$ cat src/rtl/pipe_register.sv
// pipe_register
// Pipeline register with valid/ready handshake, a one-entry skid buffer and a
// synchronous flush. It is intended to sit between processor pipeline stages.
// Every output is registered. out_ready and in_valid only feed next-state logic,
// so a stall never creates a combinational ready path through the stage.
//
// Parameters:
//   WIDTH      payload width in bits (>= 1)
//   RESET_VAL  value loaded into main/skid on reset and on flush
// Ports:
//   clk        rising-edge clock
//   rst        asynchronous active-high reset
//   flush      synchronous squash of held and incoming words
//   in_valid   upstream word present on in_data
//   in_data    upstream payload
//   in_ready   stage can take a word this cycle (registered)
//   out_valid  out_data carries a valid word (registered)
//   out_data   downstream payload, driven by the main register
//   out_ready  downstream takes out_data this cycle
//   occupancy  words held, 0..2
//
// state | meaning
// EMPTY | nothing held, out_data keeps its last (meaningless) value
// BUSY  | main register valid, skid empty
// FULL  | main and skid valid, input stalled

module pipe_register #(
    parameter int              WIDTH     = 8,
    parameter logic [WIDTH-1:0] RESET_VAL = '0
) (
    input  logic             clk,
    input  logic             rst,
    input  logic             flush,
    input  logic             in_valid,
    input  logic [WIDTH-1:0] in_data,
    output logic             in_ready,
    output logic             out_valid,
    output logic [WIDTH-1:0] out_data,
    input  logic             out_ready,
    output logic [1:0]       occupancy
);

    // The encoding equals the word count, so occupancy is simply the state.
    typedef enum logic [1:0] {
        EMPTY = 2'd0,
        BUSY  = 2'd1,
        FULL  = 2'd2
    } state_t;

    state_t           state_q, state_d;
    logic [WIDTH-1:0] main_q, main_d;
    logic [WIDTH-1:0] skid_q, skid_d;
    logic             in_ready_q;
    logic             out_valid_q;
    logic             in_fire;
    logic             out_fire;

    assign in_fire  = in_valid & in_ready_q;
    assign out_fire = out_valid_q & out_ready;

    always_comb begin
        state_d = state_q;
        main_d  = main_q;
        skid_d  = skid_q;
        case (state_q)
            EMPTY: begin
                if (in_fire) begin
                    main_d  = in_data;
                    state_d = BUSY;
                end
            end
            BUSY: begin
                if (in_fire && out_fire) begin
                    main_d = in_data;
                end else if (in_fire) begin
                    skid_d  = in_data;
                    state_d = FULL;
                end else if (out_fire) begin
                    state_d = EMPTY;
                end
            end
            FULL: begin
                // in_ready is low here, so only the drain can happen.
                if (out_fire) begin
                    main_d  = skid_q;
                    state_d = BUSY;
                end
            end
            default: state_d = EMPTY;
        endcase
        // Flush overrides everything. A word delivered on this edge is still
        // consumed downstream, and a word offered upstream is dropped.
        if (flush) begin
            state_d = EMPTY;
            main_d  = RESET_VAL;
            skid_d  = RESET_VAL;
        end
    end

    // The handshake flags come from the next state. That keeps them registered
    // and still lets them line up with the state they describe.
    always_ff @(posedge clk or posedge rst) begin
        if (rst) begin
            state_q     <= EMPTY;
            main_q      <= RESET_VAL;
            skid_q      <= RESET_VAL;
            in_ready_q  <= 1'b1;
            out_valid_q <= 1'b0;
        end else begin
            state_q     <= state_d;
            main_q      <= main_d;
            skid_q      <= skid_d;
            in_ready_q  <= (state_d != FULL);
            out_valid_q <= (state_d != EMPTY);
        end
    end

    assign in_ready  = in_ready_q;
    assign out_valid = out_valid_q;
    assign out_data  = main_q;
    assign occupancy = state_q;

endmodule

$ cat config.mk
export PLATFORM = asap7
export DESIGN_NAME = pipe_register
export DESIGN_NICKNAME = d
export VERILOG_FILES = /design/src/rtl/pipe_register.sv
export SDC_FILE = /design/constraint.sdc
export NUM_CORES = 1
export LEC_CHECK = 0
export BUFFER_PORTS_ARGS = -buffer_cell BUFx2_ASAP7_75t_R
export CAP_MARGIN = 20
export CORE_ASPECT_RATIO = 0.8
export CORE_MARGIN = 0.75
export CORE_UTILIZATION = 50
export CORNER = BC
export CTS_CLUSTER_DIAMETER = 15
export CTS_CLUSTER_SIZE = 28
export DETAILED_ROUTE_END_ITERATION = 10
export HOLD_SLACK_MARGIN = 2.0
export PLACE_DENSITY_LB_ADDON = 0.05
export SYNTH_ARGS = -nofsm -noshare
export SYNTH_HDL_FRONTEND = slang
export SYNTH_SLANG_ARGS = --single-unit
$ cat constraint.sdc
# times in ps, capacitances in fF
create_clock -name clk -period 150 [get_ports clk]
set_input_delay 30 -clock clk [delete_from_list [all_inputs] [get_ports clk]]
set_output_delay 30 -clock clk [all_outputs]
set_load 3 [all_outputs]
After elaboration in Yosys (flattened, before gate mapping)
Index checks and enable logic that the tools add are counted.

storage, ports and cells
  bits in registers = 20
  output and inout port bits = 12
  logic and storage cells = 37

cells by class
  multiplexer cells = 15
  bitwise operators = 2
  eq/ne operators = 7
  reduce and logical (&&, ||, !) cells = 8

operators with widths
  cell                                                 number
  2-to-1 mux 8 bit                                     7
  one-hot mux 8 bit (3 select lines)                   1
  2-to-1 mux 2 bit                                     6
  != test 3 bit, second input constant                 3
  one-hot mux 2 bit (3 select lines)                   1
  nonzero test 2 bit                                   3
  != test 2 bit, second input constant                 2
  AND reduction 4 bit                                  1
  nonzero test 4 bit                                   1
  AND reduction 3 bit                                  1
  AND 1 bit                                            2
  equality test 2 x 1 -> 1 bit, second input constant  1
  equality test 2 bit, second input constant           1
  logical NOT 2 bit                                    1
  logical AND 1 bit                                    1

Logic depth before layout (Yosys ltp)
Gate-level depths: netlist of the first run.

  word-level depth = 7
  gate-level depth with buffers = 6

Worst setup path after synthesis of the first run
No wires, ideal clock.

  path type = reg-to-reg
  start = register state_q[1] (netlist: occupancy[1])
  end = register main_q[0] (netlist: out_data[0])
  path slack = -5.7 ps
  path buffers = 1
  data arrival time = 140.0 ps
  library setup time = 15.7 ps
  period minus slack after synthesis = 155.7 ps
  data required time = 134.3 ps
  stages on the path, launching flop included = 6
  cell sequence = DFFASRHQNx1 -> INVx4 -> AND2x4 -> AO32x1 -> BUFx6f -> AOI221x1

between the ends
  cells in the longest elaborated chain, start to end = 3
  elaborated cells between the ends (all ways) = 10

ends and longest elaborated chain
  what                                                                      RTL line  source
  start, declared                                                           50        state_t state_q, state_d;
  start signal, assigned                                                    110       state_q <= state_d;
  equality test 2 x 1 -> 1 bit, or another cell as far along                65        case (state_q)
  != test 3 bit (no line), or another cell as far along                     --
  AND reduction 4 bit (no line) / 2-to-1 mux 8 bit (equally long branches)  --
  end signal, assigned                                                      111       main_q <= main_d;
  end, declared                                                             51        logic [WIDTH-1:0] main_q, main_d;

Parallel ways exist; a longest one is shown, timed or not.
A chain may end at the register's enable or synchronous reset.

Worst setup path in the final report of the first run
  start = register state_q[1] (netlist: occupancy[1])
  end = output occupancy[1]

RTL lines
  what           RTL line  source
  end, declared  40        output logic [1:0] occupancy

No word-level cell between the ends.

==> summary.md, run 1 <==
| Metric | Value |
|---|---|
| Detail Route Antenna Nets | 0 |
| Ant diodes | 0 |
| Routed wire length | 345 µm |
| Vias per std cell | 5.92 |
| Yosys reg bits | 20 |
| Initial Util | 0.513 |
| Total GRT Usage | 0.0869 |
| Max incr delay on CP | 42 ps |
| Static leakage | roughly 12 nW |
| Synthesized area | 17.2 µm² |
| Vias in the first global route | between 1,000 and 1,500 |
| Clock slew at reported path FFs | 25 ps |
| CP startpoint kind | flip-flop |
| CP max FO | 6 |
| CP endpoint kind | output port |
| Nets | 194 |
| Hold WC Path Type | in2reg |
| Crit path buffers/inverters | 4 |
| Fraction of registers with async set/reset | 1.00 |
| Slowest stage cell on the critical path | DFFASRHQNx1 |
| First-pass GRT wire length | just under 600 µm |
| Cell with the most instances after synthesis | INVx1 |
| Top Metal Used | M5 |
| Post-Synthesis Cells | 120 |
| CTS tree | done |
| Syn_area_per_cell | around 0.14 µm² |
| Die X | between 8 and 9 µm |
| Crit path cell chain | BUFx3 > INVx4 > BUFx6f > BUFx6f |
| Clock skew | 3.03 ps |
| Fillers | 181 |
| Area growth from synthesis to final layout | 33.0% |
| HPWL after DPL | 253 µm |
| Clock buffer count from CTS | 3 |
| DRC | 0 |
| Die area | 54.4 µm² |
| Minimum clock period | roughly 160 ps |
| Fmax | 6360 MHz |
| Row cnt | 19 |
| DP Cell Count | 208 |
| IO Count | 25 |
| Synth top cells by count | 21 x INVx1, 20 x DFFASRHQNx1, 11 x OA211x2, 10 x AND2x2 |
| Area contributors post-synth | DFFASRHQNx1 44%, AOI221x1 9.5%, OA211x2 7.5% |
| Die height | between 6 and 7 µm |
| Post-synth top area cell | DFFASRHQNx1 |
| Port Buf Inserts | 24 |
| Core Region | 33.5 µm² |
| DR iter-0 viols | 34 |
| M3 Wirelength | 173 µm |
| Non-Filler Instances | 217 |
| Root Driver | BUFx2 |
| Clock Path Buffers | 2 |
| Congestion Overflow GR | 0 |
| Max Cap Viol | 0 |
| Htree depth | 1 |
| Wire length on M2 | 137 µm |
| Worst path required time | 120 ps |
| Final core utilization | 0.682 |
| Setup TNS | -71.6 ps |
| RSZ-0062 raised after global routing | yes |
| Setup Viol. Count Final | 20 |
| Top-area cell type share of the netlist area | 0.441 |
| Clock Latency Late Sink | approximately 34 ps |
| Clk sinks | 20 |
| DR WL/cell | roughly 1.6 µm |
| Synth cell types | 25 |
| Final Hold Fails | 0 |
| Crit Path Class | reg2out |
| Worst slew pin tran | 56.3 ps |
| Peak supply drop | approximately 0.0049 V |
| Max transition margin | 0.824 |
| Pre-Repair DR Iteration Count | 3 |
| Warnings from Yosys | 1 |
| Register area share after synthesis | 0.441 |
| Period utilization | 1.05 |
| Largest delay contributor family on the critical path | buffers and inverters |
| Final worst setup slack | -7.12 ps |
| Status | finished, violations left |
| Fraction of layout instances using a drive strength above 1 | 0.441 |
| Vias | 1,284 |
| Worst Path Arrival | approximately 130 ps |
| M4 layer wire length in the routed design | 26 µm |
| Ys flop type | DFFASRHQNx1 |
| Pin count of the biggest net entering global routing | 14 |
| Placer congestion estimate | 0.535 |
| Most used cell, CP | BUFx6f |
| Cell Pwr Density | 21,900 nW/µm² |
| Failing checks | negative setup slack |
| Final-report max-slew violation count | 0 |
[kinds of logic after synthesis]
logic type / Yosys count / share of synthesized area
AO/OA/AOI/OAI: 40 / 0.299
buffers and inverters: 32 / 0.110
flip-flops: 20 / 0.441
other: 1 / 0.00254
AND/OR/NAND/NOR: 27 / 0.147
[tightest hold or removal path, delay by kind of cell]
family	cells	cell delay [ps]
buf+inv	1	12
compound gates	2	20
[layout by cell type (no fill, tap or decap), types with 2 or more instances in the layout]
master       instances
INVx1               20
AND2x2              10
BUFx3               13
OAI21x1              9
BUFx6f               9
OR3x1                8
OR4x1                2
TIEHIx1             20
AO21x1               9
OA211x2             11
INVx2                3
NAND2x2              3
BUFx2               24
DFFASRHQNx1         20
AOI221x1             8
[metal layers]
| metal | GRT usage | up-vias |
|---|---|---|
| M3 | 0.180 | 62 |
| M1 | - | 512 |
| M2 | 0.192 | 695 |
| M4 | 0.0240 | 15 |
| M7 | 0 | - |
| M5 | 0.0284 | 0 |
| M6 | 0 | 0 |
[state kept, by name, indices dropped and copies added, names as in the netlist]
signal     cells
out_valid      1
occupancy      2
in_ready       1
skid_q         8
out_data       8
[report_power, final]
part / internal, mW / total [mW] / switching, mW / leakage, nW
sequential: 0.169 / 0.182 / 0.0127 / 2.14
clock: 0.0275 / 0.0878 / 0.0603 / 0.130
combinational: 0.114 / 0.232 / 0.119 / 9.71
total: 0.310 / 0.502 / 0.192 / 12.0
[through the flow]
stage	hold WS (ps)	worst slack, ps	power (mW)	cell area (µm²)
floorplan	38.3	-2.68	0.343	18.2
global placement	40.6	-3.21	0.396	21.7
detailed placement	40.3	-5.25	0.397	21.7
CTS	2.80	-6.40	0.496	22.6
global route	12.4	-10.4	0.522	22.9
finish	14.2	-7.12	0.502	22.9
[layout make-up]
type / instances / area, µm² / area share
multi-input combinational: 68 / 7.90 / 0.345
tie: 20 / 0.875 / 0.0382
sequential: 20 / 7.58 / 0.331
timing repair buffer: 43 / 3.98 / 0.174
clock buffer: 3 / 0.219 / 0.00956
tap: 38 / 1.11 / 0.0484
inverter: 25 / 1.21 / 0.0529
[what timing repair did]
action                                  in CTS  in global routing
hold endpoints to repair                     0                  1
gates resized for setup                     13                  4
hold buffers                                 0                  1
cloned                                       1                  0
pin swaps                                    6                  4
setup buffers                                3                  1
endpoints found under the setup margin      19                 22
[path summary, 6_finish.rpt]
check	start	endpoint	slack [ps]	cells past startpoint
worst max register to register	occupancy[0]$_DFF_PP0_	out_data[6]$_DFFE_PP0P_	-7	4
worst max-delay path	occupancy[1]$_DFF_PP0_	occupancy[1]	-7	4
worst min-delay path	in_data[1]	out_data[1]$_DFFE_PP0P_	14	3
max in group asynchronous	rst	skid_q[2]$_DFFE_PP0P_	86	4
min in group asynchronous	rst	out_valid$_DFF_PP0_	14	3
worst min register to register	out_data[6]$_DFFE_PP0P_	out_data[6]$_DFFE_PP0P_	54	2
(Power assumes the default switching activity.)
==> run 2, diff against run 1 <==
Settings changed: CELL_PAD_IN_SITES_DETAIL_PLACEMENT from default to 0, CELL_PAD_IN_SITES_GLOBAL_PLACEMENT from default to 1, CORE_UTILIZATION 50 to 40.
==> run 2 against run 1 <==
  * The run still ends with negative setup slack unresolved
  * Global-route usage shrank 1.6 points
  * Die area grew 20%
  * Clock skew about the same
  * Power rose by 7.1%
  * Critical path type is now reg2reg
  * Cell area grew 2.0%
  * Largest cell class unchanged
  * Combinational power up 3%
  * Hold slack lost 6.1 ps
  * First-iteration DRC count increased by 2.9%
  * Highest routed layer unchanged
==> summary.md, run 2 (synthesis results as in run 1) <==
| Metric | Value |
|---|---|
| Final Hold Fails | 0 |
| Pin count of the biggest net entering global routing | 17 |
| Total GRT Usage | 0.0709 |
| Wire length on M2 | 155 µm |
| Worst Path Arrival | 180 ps |
| DR iter-0 viols | 35 |
| Most frequent cells in the layout | 24 x BUFx2, 20 x INVx1, 20 x DFFASRHQNx1, 20 x TIEHIx1, 13 x BUFx3 |
| Most common cell after layout, fill and taps aside | BUFx2 |
| IO Count | 25 |
| Port Buf Inserts | 24 |
| Die height | 7.37 µm |
| Final-report max-slew violation count | 0 |
| Fraction of layout instances using a drive strength above 1 | 0.453 |
| Setup Viol. Count Final | 20 |
| Non-Filler Instances | 223 |
| DR WL/cell | roughly 1.6 µm |
| Crit Path Class | reg2reg |
| RSZ-0062 raised after global routing | yes |
| Period utilization | 1.05 |
| Crit path cell chain | INVx2 > AND4x1 > BUFx3 > AO21x1 > OA211x2 |
| First-pass GRT wire length | 564 µm |
| Clock skew | 3.07 ps |
| Final worst setup slack | -8.13 ps |
| Htree depth | 1 |
| Worst slew pin tran | approximately 48 ps |
| Final instance area | 23.3 µm² |
| Minimum clock period | 158 ps |
| Fillers | ~240 |
| M4 layer wire length in the routed design | 30 µm |
| Cell Pwr Density | 23,000 nW/µm² |
| Failing checks | negative setup slack |
| Vias in the first global route | 1,172 |
| Hold WC Path Type | in2async |
| Reg2Reg Depth | 5 |
| Congestion Overflow GR | 0 |
| Nets | approximately 200 |
| Static leakage | 12.4 nW |
| Row cnt | 21 |
| Max incr delay on CP | 50 ps |
| Clk sinks | 20 |
| CP startpoint kind | flip-flop |
| Pre-Repair DR Iteration Count | 2 |
| Placer congestion estimate | between 0.5 and 0.6 |
| Detail Route Antenna Nets | 0 |
| RR Startpoint | occupancy[0]$_DFF_PP0_ |
| Core Region | 41.3 µm² |
| Die X | just under 9 µm |
| Slowest stage cell on the critical path | DFFASRHQNx1 |
| CTS tree | done |
| Peak supply drop | a little under 0.008 V |
| Fmax | 6320 MHz |
| HPWL after DPL | 261 µm |
| CP max FO | 5 |
| Reg-to-Reg End | skid_q[5]$_DFFE_PP0P_ |
| Max Cap Viol | 0 |
| CP endpoint kind | flip-flop |
| Vias per std cell | 6.05 |
| Pre-CTS setup slack | -4.45 ps |
| DRC | 0 |
| Ant diodes | 0 |
| DP Cell Count | 212 |
| Area growth from synthesis to final layout | 35.7% |
| Clock Latency Late Sink | around 34 ps |
| Root Driver | BUFx2 |
| Clock slew at reported path FFs | 25 ps |
| Final core utilization | 0.565 |
| Clock buffer count from CTS | 3 |
| Vias | 1,349 |
| M3 Wirelength | 161 µm |
| Status | finished, violations left |
| Routed wire length | 355 µm |
| Initial Util | 0.416 |
| Max transition margin | 0.850 |
| Die area | between 60 and 70 µm² |
| Min Hold Slack | 8.06 ps |
| Clock Path Buffers | 2 |
| DP Area | 21.9 µm² |
| Worst path required time | 172 ps |
| R2r setup slk | -8 ps |
## run 2: cell types whose count changed in the layout (fill, tap and decap cells not counted)
cell / previous run / this run
INVx5: 0 / 1
BUFx6f: 9 / 11
OR4x2: 0 / 1
NAND2x2: 3 / 2
BUFx8: 0 / 1
INVx4: 1 / 0
OR4x1: 2 / 1
## run 2: worst max path at each step
stage	start	to
finish	occupancy[0]$_DFF_PP0_	skid_q[5]$_DFFE_PP0P_
global route	occupancy[0]$_DFF_PP0_	skid_q[3]$_DFFE_PP0P_
detailed placement	occupancy[1]$_DFF_PP0_	out_data[2]$_DFFE_PP0P_
global placement	occupancy[1]$_DFF_PP0_	out_data[1]$_DFFE_PP0P_
CTS	out_valid$_DFF_PP0_	out_data[2]$_DFFE_PP0P_
floorplan	occupancy[1]$_DFF_PP0_	out_data[0]$_DFFE_PP0P_
## run 2: cell type report
class	count	area, µm²	share of cell area
Sequential cell	20	7.58	0.325
Timing Repair Buffer	45	4.27	0.183
Clock buffer	4	0.394	0.0169
Multi-Input combinational cell	67	7.77	0.333
Tap cell	42	1.22	0.0525
Tie cell	20	0.875	0.0375
Inverter	25	1.22	0.0525
## run 2: per-layer routing
metal,track usage,up-vias,share of wire
M7,0,-,0
M6,0,0,0
M5,0.0114,0,0.023
M4,0.0294,15,0.085
M3,0.133,72,0.45
M2,0.173,748,0.44
M1,-,514,-
## run 2: what timing repair did
item / 4_1_cts / 5_1_grt
setup buffers: 4 / 2
hold buffers: 1 / 0
hold endpoints to repair: 4 / 0
gates cloned: 0 / 1
resized for setup: 16 / 4
setup endpoints to repair: 20 / 21
pin swaps: 6 / 5
## run 2: worst max-delay path: cells and delay by family, from the launching register on
family / cells / cell delay, ps
compound gates: 2 / 34
simple gates: 1 / 28
flops: 1 / 50
buf+inv: 2 / 33
## run 2: where the power goes
part	leakage (nW)	switching (mW)	internal [mW]
clock	0.283	0.0606	0.0571
sequential	2.14	0.0126	0.169
combinational	9.96	0.119	0.119
## run 2: through the flow
| stage | total power [mW] | setup TNS (ps) |
|---|---|---|
| 3_5_place_dp | 0.400 | -39.4 |
| 5_1_grt | 0.561 | -184 |
| 6_report | 0.538 | -99.9 |
| 2_1_floorplan | 0.343 | -21.4 |
| 4_1_cts | 0.533 | -53.2 |
| 3_3_place_gp | 0.398 | -20.7 |
==> run 3, diff against run 2 <==
Settings changed: MAX_ROUTING_LAYER from default to M5.
==> run 3 against run 2 <==
  * Count of clock-buffer cells in the layout did not move
  * Largest power group unchanged
  * The flow still finishes with violations (negative setup slack)
  * Critical endpoint is now out_data[6]$_DFFE_PP0P_
  * Hold slack better by 0.53 ps
  * First-iteration DRC count unchanged
  * Sequential share of layout area shrank 0.12 points
  * Flip-flop and latch count unchanged
==> summary.md, run 3 (synthesis results as in run 1) <==
| Metric | Value |
|---|---|
| Status | finished, violations left |
| Failing checks | negative setup slack |
| Reg power frac | 0.336 |
| Clock buffer count from CTS | 3 |
| Max transition margin | 0.849 |
| Ant diodes | 0 |
| Initial Util | 0.416 |
| DP Area | approximately 22 µm² |
| Slowest stage cell on the critical path | DFFASRHQNx1 |
| RR Startpoint | out_valid$_DFF_PP0_ |
| Max Cap Viol | 0 |
| Clock Path Buffers | 2 |
| Placer congestion estimate | 0.589 |
| Clk sinks | 20 |
| Max incr delay on CP | 54 ps |
| Period utilization | 1.05 |
| Clock skew | 3.07 ps |
| IO Count | 25 |
| Row cnt | 21 |
| Core Region | 41.3 µm² |
| Final-report max-slew violation count | 0 |
| Static leakage | 12.4 nW |
| DR iter-0 viols | 35 |
| Vias per std cell | 5.87 |
| Hold WC Path Type | in2async |
| DP Cell Count | 212 |
| Port Buf Inserts | 24 |
| Clock share of power | 0.219 |
| First-pass GRT wire length | approximately 570 µm |
| CTS tree | done |
| DRC | 0 |
| Detail Route Antenna Nets | 0 |
| Minimum clock period | 158 ps |
| Total GRT Usage | 0.0934 |
| Total power | 0.540 mW |
| Final worst setup slack | -8.06 ps |
| Vias | 1,315 |
| Setup TNS | -105 ps |
| HPWL after DPL | 259 µm |
| Clock Latency Late Sink | 34 ps |
| Crit Path Class | reg2reg |
| Int Power | 0.347 mW |
| Worst slew pin tran | between 40 and 50 ps |
| Most common cell after layout, fill and taps aside | BUFx2 |
| Largest delay contributor family on the critical path | simple AND/OR/NAND/NOR gates |
| Cell Pwr Density | 23,100 nW/µm² |
| CP startpoint kind | flip-flop |
| Area growth from synthesis to final layout | 36.2% |
| DR WL/cell | around 1.6 µm |
| Die height | 7.37 µm |
| Critical Path Start | out_valid$_DFF_PP0_ |
| Pre-Repair DR Iteration Count | 3 |
| Most frequent cells in the layout | 24 x BUFx2, 20 x INVx1, 20 x DFFASRHQNx1, 20 x TIEHIx1, 14 x BUFx3 |
| Worst path required time | ~170 ps |
| P_sw | 0.193 mW |
| Crit path buffers/inverters | 1 |
| Routed wire length | 358 µm |
| Nets | ~200 |
| Congestion Overflow GR | 0 |
| CP max FO | 8 |
| Peak supply drop | 0.00791 V |
| Htree depth | 1 |
| Fmax | 6330 MHz |
| Pin count of the biggest net entering global routing | 17 |
| RSZ-0062 raised after global routing | yes |
| Die area | 65.1 µm² |
| Final instance area | 23.4 µm² |
| Clock slew at reported path FFs | 25 ps |
| Vias in the first global route | 1,193 |
| CP endpoint kind | flip-flop |
| Combinational cell fraction of total power | 0.445 |
| Non-Filler Instances | 224 |
| Sw frac | 0.357 |
| Fraction of layout instances using a drive strength above 1 | 0.456 |
| Die X | 8.83 µm |
| Setup Viol. Count Final | 20 |
| Root Driver | BUFx2 |
| Worst Path Arrival | 181 ps |
| Crit path cell chain | BUFx3 > OR4x2 > AND2x2 > AOI221x1 |
| R2r setup slk | -8 ps |
| Final Hold Fails | 0 |
[run 3: worst reg2reg max path: stages (launching register included)]
cell	delay, ps
DFFASRHQNx1	54
BUFx3	20
OR4x2	40
AND2x2	22
AOI221x1	10
[run 3: power groups by stage]
stage               Combinational, mW  Sequential [mW]  Clock (mW)
floorplan                       0.156            0.187           0
global placement                0.213            0.185           0
detailed placement              0.213            0.186           0
CTS                             0.235            0.182       0.121
global route                    0.252            0.184       0.128
finish                          0.240            0.182       0.118
[run 3: worst paths after layout]
| check | endpoint | cells past startpoint |
|---|---|---|
| min in group clk | out_data[4]$_DFFE_PP0P_ | 3 |
| worst max register to register | out_data[6]$_DFFE_PP0P_ | 4 |
| worst min-delay path | out_valid$_DFF_PP0_ | 3 |
| worst min register to register | out_data[3]$_DFFE_PP0P_ | 2 |
| max in group asynchronous | skid_q[1]$_DFFE_PP0P_ | 4 |
| worst max-delay path | out_data[6]$_DFFE_PP0P_ | 4 |
[run 3: per-stage QoR]
stage                     hold WS [ps]  setup WS (ps)  utilization
after floorplan                   38.3          -2.68            -
after global placement            38.9          -2.76        0.529
after detailed placement          38.7          -5.32        0.529
after CTS                         7.59          -5.36        0.559
after global routing              7.92          -12.6        0.567
final                             8.59          -8.06        0.567
[run 3: final cells by class]
class	instances	area (µm²)
Sequential cell	20	7.58
Clock buffer	4	0.394
Tie cell	20	0.875
Timing Repair Buffer	46	4.36
Tap cell	42	1.22
Inverter	25	1.22
Multi-Input combinational cell	67	7.77
Fill cell	233	17.9
[run 3: metal layers]
layer,wire (µm),up-vias,global-route usage
M1,-,516,-
M2,154,713,0.175
M3,164,73,0.134
M4,29,13,0.0250
M5,10,0,0.0156
M6,0,0,-
M7,0,-,-
[run 3: timing repair]
action | CTS | global route
cloned | 0 | 1
setup buffers | 4 | 2
setup endpoints to repair | 20 | 22
hold buffers | 1 | 0
pin swaps | 5 | 8
resized for setup | 17 | 3
endpoints found under the hold margin | 4 | 0
